$ cat src/rtl/alu_issue_ctrl_if.sv
// alu_issue_ctrl_if: instruction, ALU and result signals of the ALU issue controller
interface alu_issue_ctrl_if #(
  parameter int CNT_W = 16
);
  logic             instr_valid;
  logic             instr_ready;
  logic [31:0]      instr;
  logic [31:0]      rs_data;
  logic [31:0]      rt_data;
  logic [31:0]      alu_a;
  logic [31:0]      alu_b;
  logic [5:0]       alu_signal;
  logic             alu_reset;
  logic [31:0]      alu_out;
  logic             res_valid;
  logic             res_ready;
  logic [31:0]      res_data;
  logic [4:0]       res_rd;
  logic             res_illegal;
  logic [CNT_W-1:0] op_count;
  modport slave (
    input  instr_valid, instr, rs_data, rt_data, alu_out, res_ready,
    output instr_ready, alu_a, alu_b, alu_signal, alu_reset,
           res_valid, res_data, res_rd, res_illegal, op_count
  );
  modport master (
    output instr_valid, instr, rs_data, rt_data, alu_out, res_ready,
    input  instr_ready, alu_a, alu_b, alu_signal, alu_reset,
           res_valid, res_data, res_rd, res_illegal, op_count
  );
endinterface

$ cat src/rtl/alu_issue_ctrl.sv
// alu_issue_ctrl: issues R-type ops to a combinational ALU and returns the settled result
module alu_issue_ctrl #(
  parameter int SETTLE_CYCLES = 1,
  parameter int CNT_W = 16
) (
  input logic clk,
  input logic reset,
  alu_issue_ctrl_if.slave bus
);
  localparam int SC = SETTLE_CYCLES < 1 ? 1 : SETTLE_CYCLES;
  localparam int CW = $clog2(SC + 1);
  typedef enum logic [1:0] {IDLE, ISSUE, RESP} state_t;
  state_t        state;
  logic [CW-1:0] cnt;
  logic [5:0]    funct;
  logic          legal;
  logic          settled;
  logic          unused_fields;
  assign funct = bus.instr[5:0];
  assign legal = bus.instr[31:26] == 6'd0 &&
                 (funct == 6'd32 || funct == 6'd34 || funct == 6'd36 ||
                  funct == 6'd37 || funct == 6'd42);
  // illegal ops spend a single ISSUE cycle so both paths share the same minimum latency
  assign settled = bus.res_illegal || cnt == CW'(SC - 1);
  assign unused_fields = ^{bus.instr[25:16], bus.instr[10:6]};
  always_ff @(posedge clk or posedge reset) begin
    if (reset) begin
      state           <= IDLE;
      cnt             <= '0;
      bus.instr_ready <= 1'b1;
      bus.alu_reset   <= 1'b1;
      bus.alu_a       <= '0;
      bus.alu_b       <= '0;
      bus.alu_signal  <= '0;
      bus.res_valid   <= 1'b0;
      bus.res_data    <= '0;
      bus.res_rd      <= '0;
      bus.res_illegal <= 1'b0;
      bus.op_count    <= '0;
    end else begin
      case (state)
        IDLE: if (bus.instr_valid) begin
          bus.instr_ready <= 1'b0;
          bus.res_rd      <= bus.instr[15:11];
          bus.res_data    <= '0;
          bus.res_illegal <= ~legal;
          bus.alu_reset   <= ~legal;
          cnt             <= '0;
          state           <= ISSUE;
          if (legal) begin
            bus.alu_a      <= bus.rs_data;
            bus.alu_b      <= bus.rt_data;
            bus.alu_signal <= funct;
          end
        end
        ISSUE: begin
          cnt <= cnt + 1'b1;
          if (settled) begin
            bus.res_data  <= bus.res_illegal ? 32'd0 : bus.alu_out;
            bus.res_valid <= 1'b1;
            bus.alu_reset <= 1'b1;
            state         <= RESP;
          end
        end
        RESP: if (bus.res_ready) begin
          bus.res_valid   <= 1'b0;
          bus.instr_ready <= 1'b1;
          state           <= IDLE;
          if (!bus.res_illegal) bus.op_count <= bus.op_count + CNT_W'(1);
        end
        default: state <= IDLE;
      endcase
    end
  end
endmodule

$ cat src/flat_wrapper.sv
// flat-port wrapper written by rule: the top's interface ports become plain ports
module alu_issue_ctrl_flat 
#(
  parameter int SETTLE_CYCLES = 1,
  parameter int CNT_W = 16
)
  (clk, reset, bus_instr_valid, bus_instr, bus_rs_data, bus_rt_data, bus_alu_out, bus_res_ready, bus_instr_ready, bus_alu_a, bus_alu_b, bus_alu_signal, bus_alu_reset, bus_res_valid, bus_res_data, bus_res_rd, bus_res_illegal, bus_op_count);
  alu_issue_ctrl_if #(.CNT_W(CNT_W)) bus_i ();
  input logic clk;
  input logic reset;
  input wire logic [$bits(bus_i.instr_valid)-1:0] bus_instr_valid;
  input wire logic [$bits(bus_i.instr)-1:0] bus_instr;
  input wire logic [$bits(bus_i.rs_data)-1:0] bus_rs_data;
  input wire logic [$bits(bus_i.rt_data)-1:0] bus_rt_data;
  input wire logic [$bits(bus_i.alu_out)-1:0] bus_alu_out;
  input wire logic [$bits(bus_i.res_ready)-1:0] bus_res_ready;
  output wire logic [$bits(bus_i.instr_ready)-1:0] bus_instr_ready;
  output wire logic [$bits(bus_i.alu_a)-1:0] bus_alu_a;
  output wire logic [$bits(bus_i.alu_b)-1:0] bus_alu_b;
  output wire logic [$bits(bus_i.alu_signal)-1:0] bus_alu_signal;
  output wire logic [$bits(bus_i.alu_reset)-1:0] bus_alu_reset;
  output wire logic [$bits(bus_i.res_valid)-1:0] bus_res_valid;
  output wire logic [$bits(bus_i.res_data)-1:0] bus_res_data;
  output wire logic [$bits(bus_i.res_rd)-1:0] bus_res_rd;
  output wire logic [$bits(bus_i.res_illegal)-1:0] bus_res_illegal;
  output wire logic [$bits(bus_i.op_count)-1:0] bus_op_count;
  assign bus_i.instr_valid = bus_instr_valid;
  assign bus_i.instr = bus_instr;
  assign bus_i.rs_data = bus_rs_data;
  assign bus_i.rt_data = bus_rt_data;
  assign bus_i.alu_out = bus_alu_out;
  assign bus_i.res_ready = bus_res_ready;
  assign bus_instr_ready = bus_i.instr_ready;
  assign bus_alu_a = bus_i.alu_a;
  assign bus_alu_b = bus_i.alu_b;
  assign bus_alu_signal = bus_i.alu_signal;
  assign bus_alu_reset = bus_i.alu_reset;
  assign bus_res_valid = bus_i.res_valid;
  assign bus_res_data = bus_i.res_data;
  assign bus_res_rd = bus_i.res_rd;
  assign bus_res_illegal = bus_i.res_illegal;
  assign bus_op_count = bus_i.op_count;
  alu_issue_ctrl #(.SETTLE_CYCLES(SETTLE_CYCLES), .CNT_W(CNT_W)) u_core (.clk(clk), .reset(reset), .bus(bus_i));
endmodule
$ cat config.mk
export PLATFORM = ihp-sg13g2
export DESIGN_NAME = alu_issue_ctrl_flat
export DESIGN_NICKNAME = d
export VERILOG_FILES = /design/src/rtl/alu_issue_ctrl_if.sv /design/src/rtl/alu_issue_ctrl.sv /design/src/flat_wrapper.sv
export SDC_FILE = /design/constraint.sdc
export NUM_CORES = 1
export LEC_CHECK = 0
export BUFFER_PORTS_ARGS = -buffer_cell sg13g2_buf_4
export CAP_MARGIN = 5
export CORE_ASPECT_RATIO = 2
export CORE_MARGIN = 22
export CORE_UTILIZATION = 49
export CTS_BUF_LIST = sg13g2_buf_8
export DETAILED_ROUTE_END_ITERATION = 6
export GPL_TIMING_DRIVEN = 0
export PLACE_DENSITY_LB_ADDON = 0.08
export SETUP_SLACK_MARGIN = 0.02
export SYNTH_ARGS = -nofsm -noshare
export SYNTH_HDL_FRONTEND = slang
export SYNTH_SLANG_ARGS = --single-unit
$ cat constraint.sdc
create_clock -name clk -period 3.2 [get_ports clk]
set_input_delay 0.32 -clock clk [delete_from_list [all_inputs] [get_ports clk]]
set_output_delay 0.32 -clock clk [all_outputs]
set_load 0.02 [all_outputs]
# --- Yosys cells after proc, flatten, opt, wreduce, memory -nomap -nowiden ---
# Cells that the tools add are included.
op_classes:
  mux: 17
  eq_ne: 10
  bitwise_logic: 3
  addsub: 2
  n_reduce_logical: 19
op_table:
  columns: ["op", "n"]
  rows:
  - ["32-bit 2-to-1 mux", 3]
  - ["32-bit case mux with 2 select lines", 1]
  - ["6-bit equality test, second input constant", 5]
  - ["3-bit AND reduction", 6]
  - ["16-bit by 1-bit adder with 16-bit output, second input constant", 1]
  - ["1-bit case mux with 2 select lines", 4]
  - ["6-bit logical NOT", 1]
  - ["2-bit 2-to-1 mux", 3]
  - ["2-bit case mux with 3 select lines", 1]
  - ["2-bit nonzero test", 3]
  - ["1-bit logical OR", 5]
  - ["1-bit 2-to-1 mux", 5]
  - ["2-bit != test, second input constant", 2]
  - ["2-bit AND reduction", 2]
  - ["1-bit inverter", 3]
  - ["2-bit by 1-bit equality test with 1-bit output, second input constant", 1]
  - ["2-bit equality test, second input constant", 1]
  - ["2-bit logical NOT", 1]
  - ["2-bit by 1-bit != test with 1-bit output, second input constant", 1]
  - ["1-bit adder, second input constant", 1]
  - ["1-bit logical AND", 1]
totals:
  ff_bits: 130
  elab_cells: 63
  input_bits: 132

# --- Logic depth before layout (Yosys ltp) ---
# Gate-level depths: netlist (run 1).
depth:
  depth_word: 9
  ltp_mapped: 6
  mapped_depth_nobuf: 4

# --- Worst setup path after synthesis (run 1) ---
# Ideal clock, no wire load.
synth_path:
  kind: "register -> register"
  start: "reg, netlist name u_core.bus.op_count[0]"
  end: "reg, netlist name u_core.bus.op_count[11]"
  path_slack_ns: 2.016
  path_stages_with_launch: 5
  t_arrival_ns: 1.060
  required_time_ns: 3.075
  n_path_buf: 0
  cell_sequence: "dfrbpq_1 nand4_1 nor4_2 nand4_1 xnor2_1"
synth_between:
  elab_chain_cells: 1
synth_lines:
  columns: ["item", "line_no", "rtl"]
  rows:
  - ["16-bit by 1-bit adder with 16-bit output", "alu_issue_ctrl.sv:69", "if (!bus.res_illegal) bus.op_count <= bus.op_count + CNT_W'(1);"]
# Every way passes these cells.
# A chain may end at the register's enable or synchronous reset.

# --- Worst setup path in the final report (run 1) ---
layout_path:
  start: "reg u_core.state[1]"
  end: "reg, netlist name u_core.bus.alu_signal[1]"
layout_between:
  elab_chain_cells: 2
layout_lines:
  columns: ["item", "line_no", "rtl"]
  rows:
  - ["start, declared", "alu_issue_ctrl.sv:13", "state_t state;"]
  - ["start signal, assigned", "alu_issue_ctrl.sv:28", "state <= IDLE;"]
  - ["start signal, assigned", "alu_issue_ctrl.sv:49", "state <= ISSUE;"]
  - ["start signal, assigned", "alu_issue_ctrl.sv:62", "state <= RESP;"]
  - ["2-bit logical NOT", "alu_issue_ctrl.sv:41", "case (state)"]
  - ["3-bit AND reduction (no line)", null, null]
# Every way passes these cells.

==> impl_results.md, run 1 <==
- Tapcell Cnt: 0
- CTS tree: done
- Share of power burned in registers: between 50% and 60%
- Clock-pin slew on the worst setup and hold paths: roughly 0.02 ns
- Largest net degree at the start of global routing: 17
- Commonest non-fill, non-tap cell in the layout: buf_4
- Setup TNS: 0 ns
- FP Rows: 52
- Hold Path Class: in -> reg
- Setup WS post-layout: 1.191 ns
- Share of cells above drive strength 1: approximately 43%
- Final Power: roughly 4400 uW
- Die height: approximately 240 um
- Failing checks: max-fanout violations
- Crit-path max FO: 8
- Worst Hold Launch: bus_alu_out[3]
- RSZ-0062 raised after global routing: no
- Slew Limit Fails: 0
- H-tree depth: 5
- Highest Clock Rate: 497.7 MHz
- Total wire length: around 23000 um
- DP Worst Slack: roughly 1.1 ns
- Die area: 34860 sq um
- Maximum vdd drop: roughly 5.3 mV
- Clk root buf: buf_8
- First-pass GRT wire length: ~34000 um
- CP endpoint kind: flop
- Post-CTS Resized: 0
- Chip Width: about 140 um
- DRC Markers: 0
- Sw frac: between 10% and 20%
- Core Area: 19530 sq um
- IO buf count: between 200 and 250
- Multi-input gate area: 2865 sq um
- Area of the mapped netlist: just under 10000 sq um
- Crit path launch type: flop
- Comb power frac: approximately a tenth
- Worst-Margin Slew: between 0.5 and 0.6 ns
- Syn Area/Cell: ~25 sq um
- Power Dens Cells: approximately 300 nW/um^2
- Detailed-route via count: slightly below 4000
- Clock period minus worst slack: roughly 2.0 ns
- Commonest non-fill, non-tap cells in the layout: buf_4 (243), dfrbpq_1 (130), nand2_1 (74), mux2_1 (66), buf_1 (52)
- Layout Cells excl Fill: between 700 and 800
- Detailed Place HPWL: slightly below 20000 um
- CTS max path bufs: 3
- Critical setup path kind: reg -> reg
- DRT iter0 DRCs: 161
- Final nets: around 860
- Pint: 3646 uW
- Routed vias/inst: ~5.4
- Worst Hold Path Cells: 3
- Max-fanout violation count: 1
- Setup Viol. Count Final: 0
- Clock sink count: 130
- DRT Pass-1 Iters: 4
- Initial antenna violation count: 0
- Leakage: about 0.46 uW
- Fin Clk Skew: 0.01130 ns
- Max Cap Viol: 0
- Sink of the worst hold path: u_core.bus.res_data[3]
- Reg2reg start: u_core.state[1]
- R2r setup slk: about 1.2 ns
- Post-CTS Hold Buffers: 0
- CP Data Required Time: around 3.4 ns
- Post-Syn Instances: a little under 400
- Total global-route track usage: 9.334%
- Clock latency on the worst-skew pair: 0.30 ns
- Fillers: ~780
- DR WL/cell: 32.04 um
- Sequential-to-total area share from yosys stat: between 60% and 70%
- FF+latch area: between 6000 and 7000 sq um
- Yosys cell types: 29
- Mapped Nets: between 500 and 600
- Vias in the first global route: 4356
- Worst slew margin: approximately four fifths
- Worst R2R Path Depth: 9
- Grt ovf: 0
- Final ANT Viol Nets: 0
- Main synth FF type: dfrbpq_1
- Synth warn: 1
- Dpl cells: just under 700
- Layout area overhead: 51.54%
- Hold Vio Cnt, Final: 0
- Final Cycle Share: a little over three fifths
- RePlAce Congestion: 0.5983
- Setup Buffers After CTS: 0
- CTS buffer count: between 40 and 50
- Io pins: 259
- Antenna Cells: 0
- Clock power frac: about 37%
- FF+latch count, synth: 130
- Worst reg2reg path endpoint: u_core.bus.alu_signal[1]
- Initial core utilization: roughly half
- Arr. time, crit path: approximately 2.2 ns
- Outcome: finished with violations
- Switching Power: approximately 750 uW
## cell families after synthesis
logic type / count (synthesis) / synth area share (%)
xor gates and xnor gates: 16 / 2.395
and+or+nand+nor: 110 / 9.429
muxes: 73 / 13.79
DFF: 130 / 65.67
buffers and inverters: 24 / 4.790
AOI/OAI and AO/OA: 41 / 3.929
## critical path, cell delays in order (launching register included)
cell	delay, ns
dfrbpq_1	0.18
buf_8	0.07
buf_1	0.13
nor2_2	0.26
nand4_1	0.21
buf_8	0.13
buf_1	0.35
buf_16	0.18
buf_1	0.19
mux2_1	0.18
## stage by stage
stage | hold slack (ns) | cell area (sq um) | util (%)
after floorplan | 0.2659 | 9698 | -
after global placement | 0.2688 | 13230 | 67.72
after detailed placement | 0.2705 | 13530 | 69.28
after CTS | 0.1795 | 14700 | 75.25
after global routing | 0.1764 | 14700 | 75.25
final | 0.1967 | 14700 | 75.25
## registers in the layout, summed over array words and instances, names as in the netlist
name / flops
u_core.bus.alu_b: 32
u_core.bus.alu_reset: 1
u_core.bus.res_rd: 5
u_core.bus.res_data: 32
u_core.bus.alu_signal: 6
u_core.bus.res_illegal: 1
u_core.bus.res_valid: 1
u_core.bus.op_count: 16
u_core.bus.instr_ready: 1
u_core.bus.alu_a: 32
u_core.state: 2
u_core.cnt: 1
## Yosys cell counts (4+ instances only)
cell type | count | area share [%]
dfrbpq_1 | 130 | 66
nand2_1 | 74 | 5.5
mux2_1 | 66 | 12
o21ai_1 | 37 | 3.5
xnor2_1 | 13 | 1.9
buf_1 | 10 | 0.75
buf_16 | 7 | 3.3
mux2_2 | 7 | 1.4
inv_1 | 5 | 0.28
nand2b_1 | 5 | 0.47
nand3_1 | 5 | 0.47
nand4_1 | 5 | 0.56
nor2_1 | 4 | 0.30
## how the worst max path moves through the flow
| stage | from | endpoint | slack [ns] | cells after the start |
|---|---|---|---|---|
| after detailed placement | bus_instr_valid | u_core.bus.alu_b[0] | 1.11 | 9 |
| final | u_core.state[1] | u_core.bus.alu_signal[1] | 1.19 | 9 |
| after CTS | u_core.state[1] | u_core.bus.alu_signal[1] | 1.16 | 9 |
| after global routing | u_core.state[1] | u_core.bus.alu_a[30] | 1.06 | 9 |
| after floorplan | reset | u_core.bus.alu_a[0] | 0.45 | 1 |
| after global placement | reset | u_core.bus.alu_b[8] | -0.29 | 2 |
## metal layers
layer	routed length (um)	part of all wire (%)	global-route usage, %
Metal3	10750	46	14.81
Metal2	12190	52	23.30
Metal5	0	0	0
Metal4	438	1.9	0.1336
## power by group through the flow
stage | registers, uW | logic, uW | clock network, uW
5_1_grt | 2350 | 461 | 1720
4_1_cts | 2350 | 433 | 1640
3_5_place_dp | 2360 | 430 | 0
3_3_place_gp | 2380 | 397 | 0
6_report | 2350 | 429 | 1630
2_1_floorplan | 2400 | 163 | 0
## layout make-up
cell class,instances,area share [%]
sequential,130,43.33
timing repair buffer,285,26.07
multi-input combinational,240,19.49
clock buffer,49,7.864
buffer,19,2.975
inverter,5,0.1852
clock inverter,2,0.07407
Power figures use the tool's default switching activity.
==> run 2, diff against run 1 <==
--- a/config.mk
+++ b/config.mk
@@ -9,7 +9,7 @@
 export CAP_MARGIN = 5
 export CORE_ASPECT_RATIO = 2
 export CORE_MARGIN = 22
-export CORE_UTILIZATION = 49
+export CORE_UTILIZATION = 44
 export CTS_BUF_LIST = sg13g2_buf_8
 export DETAILED_ROUTE_END_ITERATION = 6
 export GPL_TIMING_DRIVEN = 0
==> constraint.sdc (replaced) <==
create_clock -name clk -period 1.6 [get_ports clk]
set_input_delay 0.16 -clock clk [delete_from_list [all_inputs] [get_ports clk]]
set_output_delay 0.16 -clock clk [all_outputs]
set_load 0.02 [all_outputs]
==> run 2 against run 1 <==
Effect of this change: worst hold slack worse by 0.16 ns; critical path depth unchanged; sequential share of layout area fell by 0.096 points; cell area grew 0.22%; cell count grew 0.14%; critical path type unchanged; clock power up 100%; power increased by 100%; the flow still finishes with violations (max-fanout violations); clock skew is 0.0049 ns lower; sequential cell count did not move; combinational power up 100%; critical endpoint is now u_core.bus.alu_a[27].
==> impl_results.md, run 2 (synthesis results as in run 1) <==
- IO buf count: ~240
- Setup Viol. Count Final: 0
- Die height: between 200 and 300 um
- Largest net degree at the start of global routing: 17
- Design Area, Final: ~15000 sq um
- Core Area: 21750 sq um
- Final ANT Viol Nets: 0
- CP endpoint kind: flop
- Layout Cells excl Fill: ~730
- Power Dens Cells: 600.3 nW/um^2
- Critical setup path kind: reg -> reg
- DRT iter0 DRCs: between 100 and 150
- Max Cap Viol: 0
- Clock period minus worst slack: between 1 and 1.5 ns
- Hold Vio Cnt, Final: 0
- Share of cells above drive strength 1: between 40% and 50%
- Max-fanout violation count: 1
- Initial core utilization: about 45%
- FP Rows: between 50 and 60
- Commonest non-fill, non-tap cell in the layout: buf_4
- H-tree depth: 5
- DRC Markers: 0
- Arr. time, crit path: between 1.5 and 2 ns
- Clock-pin slew on the worst setup and hold paths: approximately 0.020 ns
- Slew Limit Fails: 0
- Fin Clk Skew: 0.006370 ns
- Maximum vdd drop: just under 9 mV
- Dpl cells: a little under 700
- Tapcell Cnt: 0
- Final nets: around 860
- Detailed Place HPWL: between 15000 and 20000 um
- CTS max path bufs: 3
- Total global-route track usage: 8.695%
- WL Metal2: roughly 11000 um
- Leakage: 0.5836 uW
- Crit path launch type: flop
- Vias in the first global route: roughly 4500
- WL Metal4: ~170 um
- Chip Width: between 100 and 150 um
- Hold Path Class: in -> reg
- Worst slew margin: 90.64%
- Setup TNS: 0 ns
- Routed vias/inst: between 5 and 6
- Post-CTS Hold Buffers: 0
- Die area: between 30000 and 40000 sq um
- Total wire length: 23610 um
- DR WL/cell: 32.29 um
- DRT Pass-1 Iters: 4
- Top flop regs: u_core.bus.alu_a (32), u_core.bus.alu_b (32), u_core.bus.res_data (32)
- Clk root buf: buf_8
- Fillers: roughly 1000
- CP Data Required Time: roughly 1.8 ns
- CTS tree: done
- Io pins: about 260
- CTS buffer count: between 40 and 50
- Highest Clock Rate: between 600 and 700 MHz
- First-pass GRT wire length: between 30000 and 40000 um
- Worst-Margin Slew: ~0.23 ns
- Antenna Cells: 0
- Failing checks: max-fanout violations
- Metal3 Wirelength: between 10000 and 15000 um
- Grt ovf: 0
- Crit-path max FO: 8
- Initial antenna violation count: 0
- RSZ-0062 raised after global routing: no
- Clock sink count: 130
- Final Cycle Share: roughly 90%
- Placed standard-cell area: around 14000 sq um
- RePlAce Congestion: slightly above 0.6
- Commonest non-fill, non-tap cells in the layout: buf_4 (244), dfrbpq_1 (130), nand2_1 (74), mux2_1 (66), buf_8 (51)
- Clock latency on the worst-skew pair: about 0.3 ns
- Layout area overhead: 51.88%
- Detailed-route via count: 3900
- Outcome: finished with violations
[run 2: cell count changes in the layout (fill, tap and decap cells not counted)]
cell    previous run  this run
buf_2              0         7
buf_4            243       244
inv_2              0         1
nor2_2             1         2
inv_1              7         6
nor2_1             4         3
buf_1             52        45
[run 2: critical path: stages (launching register included)]
cell	delay, ns
dfrbpq_1	0.18
buf_8	0.07
buf_1	0.13
nor2_2	0.09
nand4_1	0.17
buf_8	0.12
buf_4	0.16
buf_16	0.11
buf_2	0.14
mux2_1	0.16
[run 2: report_power, final]
part           switching (uW)  total, uW  internal [uW]
logic                     421        864            442
clock network            1050       3290           2240
registers                78.4       4690           4620
total                    1550       8840           7300
[run 2: cell type report]
cell class / instances / area [sq um] / share of cell area, %
buffer: 19 / 437.3 / 2.969
clock buffer: 49 / 1156 / 7.847
clock inverter: 2 / 10.89 / 0.07391
inverter: 5 / 29.03 / 0.1971
multi-input combinational: 240 / 2869 / 19.48
sequential: 130 / 6369 / 43.24
timing repair buffer: 286 / 3859 / 26.20
[run 2: metrics by stage]
| step | util [%] | worst slack (ns) | total power (uW) | hold WS, ns |
|---|---|---|---|---|
| 2_1_floorplan | - | 0.09475 | 5106 | 0.2651 |
| 5_1_grt | 67.71 | 0.02961 | 9109 | 0.004947 |
| 6_report | 67.71 | 0.1520 | 8842 | 0.03406 |
| 4_1_cts | 67.63 | 0.04071 | 8892 | 0.01570 |
| 3_5_place_dp | 62.20 | -0.4408 | 5591 | 0.2715 |
| 3_3_place_gp | 60.80 | -0.3532 | 5530 | 0.2693 |
[run 2: per-layer routing]
layer	global-route usage [%]	share of wire [%]
Metal3	15.25	51
Metal5	0	0
Metal4	0	0.73
Metal2	19.94	49
[run 2: worst paths after layout]
check                                    startpoint                        to  slack [ns]  cells past startpoint
max reg2reg                         u_core.state[1]      u_core.bus.alu_a[27]        0.15                      9
max                                 u_core.state[1]      u_core.bus.alu_a[27]        0.15                      9
min reg2reg                u_core.bus.alu_signal[4]  u_core.bus.alu_signal[4]        0.27                      1
min in group asynchronous                     reset      u_core.bus.alu_b[31]        0.27                      3
min                                 bus_alu_out[31]   u_core.bus.res_data[31]        0.03                      3
max in group asynchronous                     reset      u_core.bus.alu_b[25]        0.77                      5
[run 2: timing repair]
item                       in CTS  in global routing
setup buffers                   1                  0
pin swaps                       1                  0
setup endpoints to repair      71                 69
resized for setup               2                  8
==> run 3, diff against run 2 <==
--- a/config.mk
+++ b/config.mk
@@ -11,6 +11,7 @@
 export CORE_MARGIN = 22
 export CORE_UTILIZATION = 44
 export CTS_BUF_LIST = sg13g2_buf_8
+export CTS_CLUSTER_SIZE = 7
 export DETAILED_ROUTE_END_ITERATION = 6
 export GPL_TIMING_DRIVEN = 0
 export PLACE_DENSITY_LB_ADDON = 0.08
==> constraint.sdc (replaced) <==
create_clock -name clk -period 1.32 [get_ports clk]
set_input_delay 0.132 -clock clk [delete_from_list [all_inputs] [get_ports clk]]
set_output_delay 0.132 -clock clk [all_outputs]
set_load 0.02 [all_outputs]
==> run 3 against run 2 <==
Effect of this change: the run still ends with max-fanout violations unresolved; first-iteration DRC count increased by 27%; clock-buffer cell count unchanged; global-route usage increased by 0.11 points; sequential cell count unchanged; critical endpoint is now u_core.bus.res_data[22]; largest cell class unchanged.
==> impl_results.md, run 3 (synthesis results as in run 1) <==
- Outcome: finished with violations
- Failing checks: max-fanout violations
- Io pins: 259
- Worst-Margin Slew: about 0.24 ns
- CP endpoint kind: flop
- Detailed Place HPWL: about 20000 um
- CP Data Required Time: 1.48 ns
- Top flop regs: u_core.bus.alu_a (32), u_core.bus.alu_b (32), u_core.bus.res_data (32)
- Design Area, Final: around 16000 sq um
- Routed vias/inst: 5.419
- First-pass GRT wire length: between 30000 and 40000 um
- Total global-route track usage: between 8 and 9%
- Hold Path Class: in -> reg
- Worst path cell trace: nand3b_1, nand3b_1, buf_1, buf_2, buf_1, buf_4, nand2_1, o21ai_1
- Die height: ~250 um
- Worst R2R Path Depth: 8
- Crit. path cell count: 8
- H-tree depth: 5
- Core Area: between 20000 and 25000 sq um
- Cell family with most CP delay: buffers and inverters
- CP Launch Point: u_core.cnt
- Leakage: around 0.55 uW
- Highest Clock Rate: a little over 800 MHz
- Total wire length: about 25000 um
- Commonest non-fill, non-tap cells in the layout: buf_4 (248), dfrbpq_1 (127), nand2_1 (74), mux2_1 (66), buf_8 (58)
- Layout Utilization: 71.28%
- Crit path launch type: flop
- Clock sink count: 130
- Grt ovf: 0
- Hold Vio Cnt, Final: 0
- Fin Clk Skew: roughly 0.0037 ns
- Chip Width: approximately 150 um
- Die area: approximately 38000 sq um
- Max-fanout violation count: 1
- RSZ-0062 raised after global routing: no
- DR WL/cell: 31.91 um
- Final Cycle Share: ~93%
- Power Dens Cells: between 700 and 800 nW/um^2
- Setup WS post-layout: between 0.08 and 0.09 ns
- Initial core utilization: between 40 and 50%
- DRT Pass-1 Iters: 4
- R2r setup slk: between 0.08 and 0.09 ns
- RePlAce Congestion: 0.5978
- CTS max path bufs: 3
- Worst path slowest cell: dfrbpq_1
- Commonest non-fill, non-tap cell in the layout: buf_4
- Final Power: 10860 uW
- Worst reg2reg path endpoint: u_core.bus.res_data[22]
- Slew Limit Fails: 0
- Maximum vdd drop: roughly 13 mV
- DRT iter0 DRCs: roughly 160
- Clk root buf: buf_8
- IO buf count: 243
- Share of cells above drive strength 1: between 40 and 50%
- CTS tree: done
- Final ANT Viol Nets: 0
- Worst Setup EP: u_core.bus.res_data[22]
- Reg2reg start: u_core.cnt
- Arr. time, crit path: 1.39 ns
- Clock period minus worst slack: 1.232 ns
- Critical setup path kind: reg -> reg
- CP peak stage delay: roughly 0.22 ns
- Placed standard-cell area: 13540 sq um
- Detailed-route via count: between 4000 and 5000
- Tapcell Cnt: 0
- Crit-path max FO: 8
- Initial antenna violation count: 0
- Vias in the first global route: between 4000 and 5000
- Clock-pin slew on the worst setup and hold paths: around 0.02 ns
- Clock latency on the worst-skew pair: ~0.3 ns
- Final nets: ~900
- Antenna Cells: 0
- Setup TNS: 0 ns
- Bufs and invs on worst path: 4
- Max Cap Viol: 0
- Fillers: 961
- Setup Viol. Count Final: 0
- DRC Markers: 0
- Worst slew margin: between 90% and 100%
- CTS buffer count: 49
- Largest net degree at the start of global routing: 17
- FP Rows: 55
- DP Worst Slack: -0.7473 ns
- Layout area overhead: 59.89%
[run 3: changes by cell type in the layout (fill, tap and decap cells not counted), moves of 3 or more]
| cell | before | now |
|---|---|---|
| dlygate4sd3_1 | 0 | 28 |
| buf_8 | 51 | 58 |
| buf_4 | 244 | 248 |
| buf_1 | 45 | 42 |
| dfrbpq_1 | 130 | 127 |
| dfrbpq_2 | 0 | 3 |
[run 3: how the worst min path moves through the flow]
stage | startpoint | end | slack (ns) | cells past startpoint
global route | bus_rt_data[13] | u_core.bus.alu_b[13] | 0.0005 | 2
CTS | bus_alu_out[13] | u_core.bus.res_data[13] | 0.0007 | 3
finish | bus_alu_out[9] | u_core.bus.res_data[9] | 0.01 | 3
detailed placement | u_core.bus.alu_signal[4] | u_core.bus.alu_signal[4] | 0.27 | 1
floorplan | bus_alu_out[0] | u_core.bus.res_data[0] | 0.24 | 2
global placement | u_core.bus.alu_signal[4] | u_core.bus.alu_signal[4] | 0.27 | 1
[run 3: worst min-delay path: cells and delay by family]
kind | cells | cell delay [ns]
and+or+nand+nor | 1 | 0.03
AOI/OAI and AO/OA | 1 | 0.05
buffers and inverters | 1 | 0.06
[run 3: metal layers]
layer	track usage (%)	routed length, um
Metal5	0	0
Metal4	0	238
Metal3	15.00	11820
Metal2	20.78	12540
[run 3: stage by stage]
stage,cells,hold WS [ns]
after floorplan,394,0.2371
after global placement,637,0.2699
after detailed placement,680,0.2749
after CTS,752,0.0007270
after global routing,771,0.0004586
final,771,0.01367
[run 3: timing repair]
item | 4_1_cts | 5_1_grt
resized for setup | 28 | 21
hold endpoints to repair | 14 | 14
setup buffers | 7 | 8
setup endpoints to repair | 107 | 96
hold buffers | 14 | 14
pin swaps | 2 | 3
[run 3: power breakdown]
group,switching [uW],total [uW],internal (uW)
combinational,548,1200,650
clock,1250,3960,2710
sequential,98.0,5700,5600
[run 3: cell type report]
| type | count | area, sq um | area share, % |
|---|---|---|---|
| repair buffers | 326 | 4623 | 29.82 |
| flip-flops and latches | 130 | 6374 | 41.11 |
| inverters | 5 | 32.66 | 0.2106 |
| plain buffers | 19 | 440.9 | 2.843 |
| clock inverters | 2 | 10.89 | 0.07021 |
| multi-input cells | 240 | 2869 | 18.50 |
| clock buffers | 49 | 1156 | 7.454 |
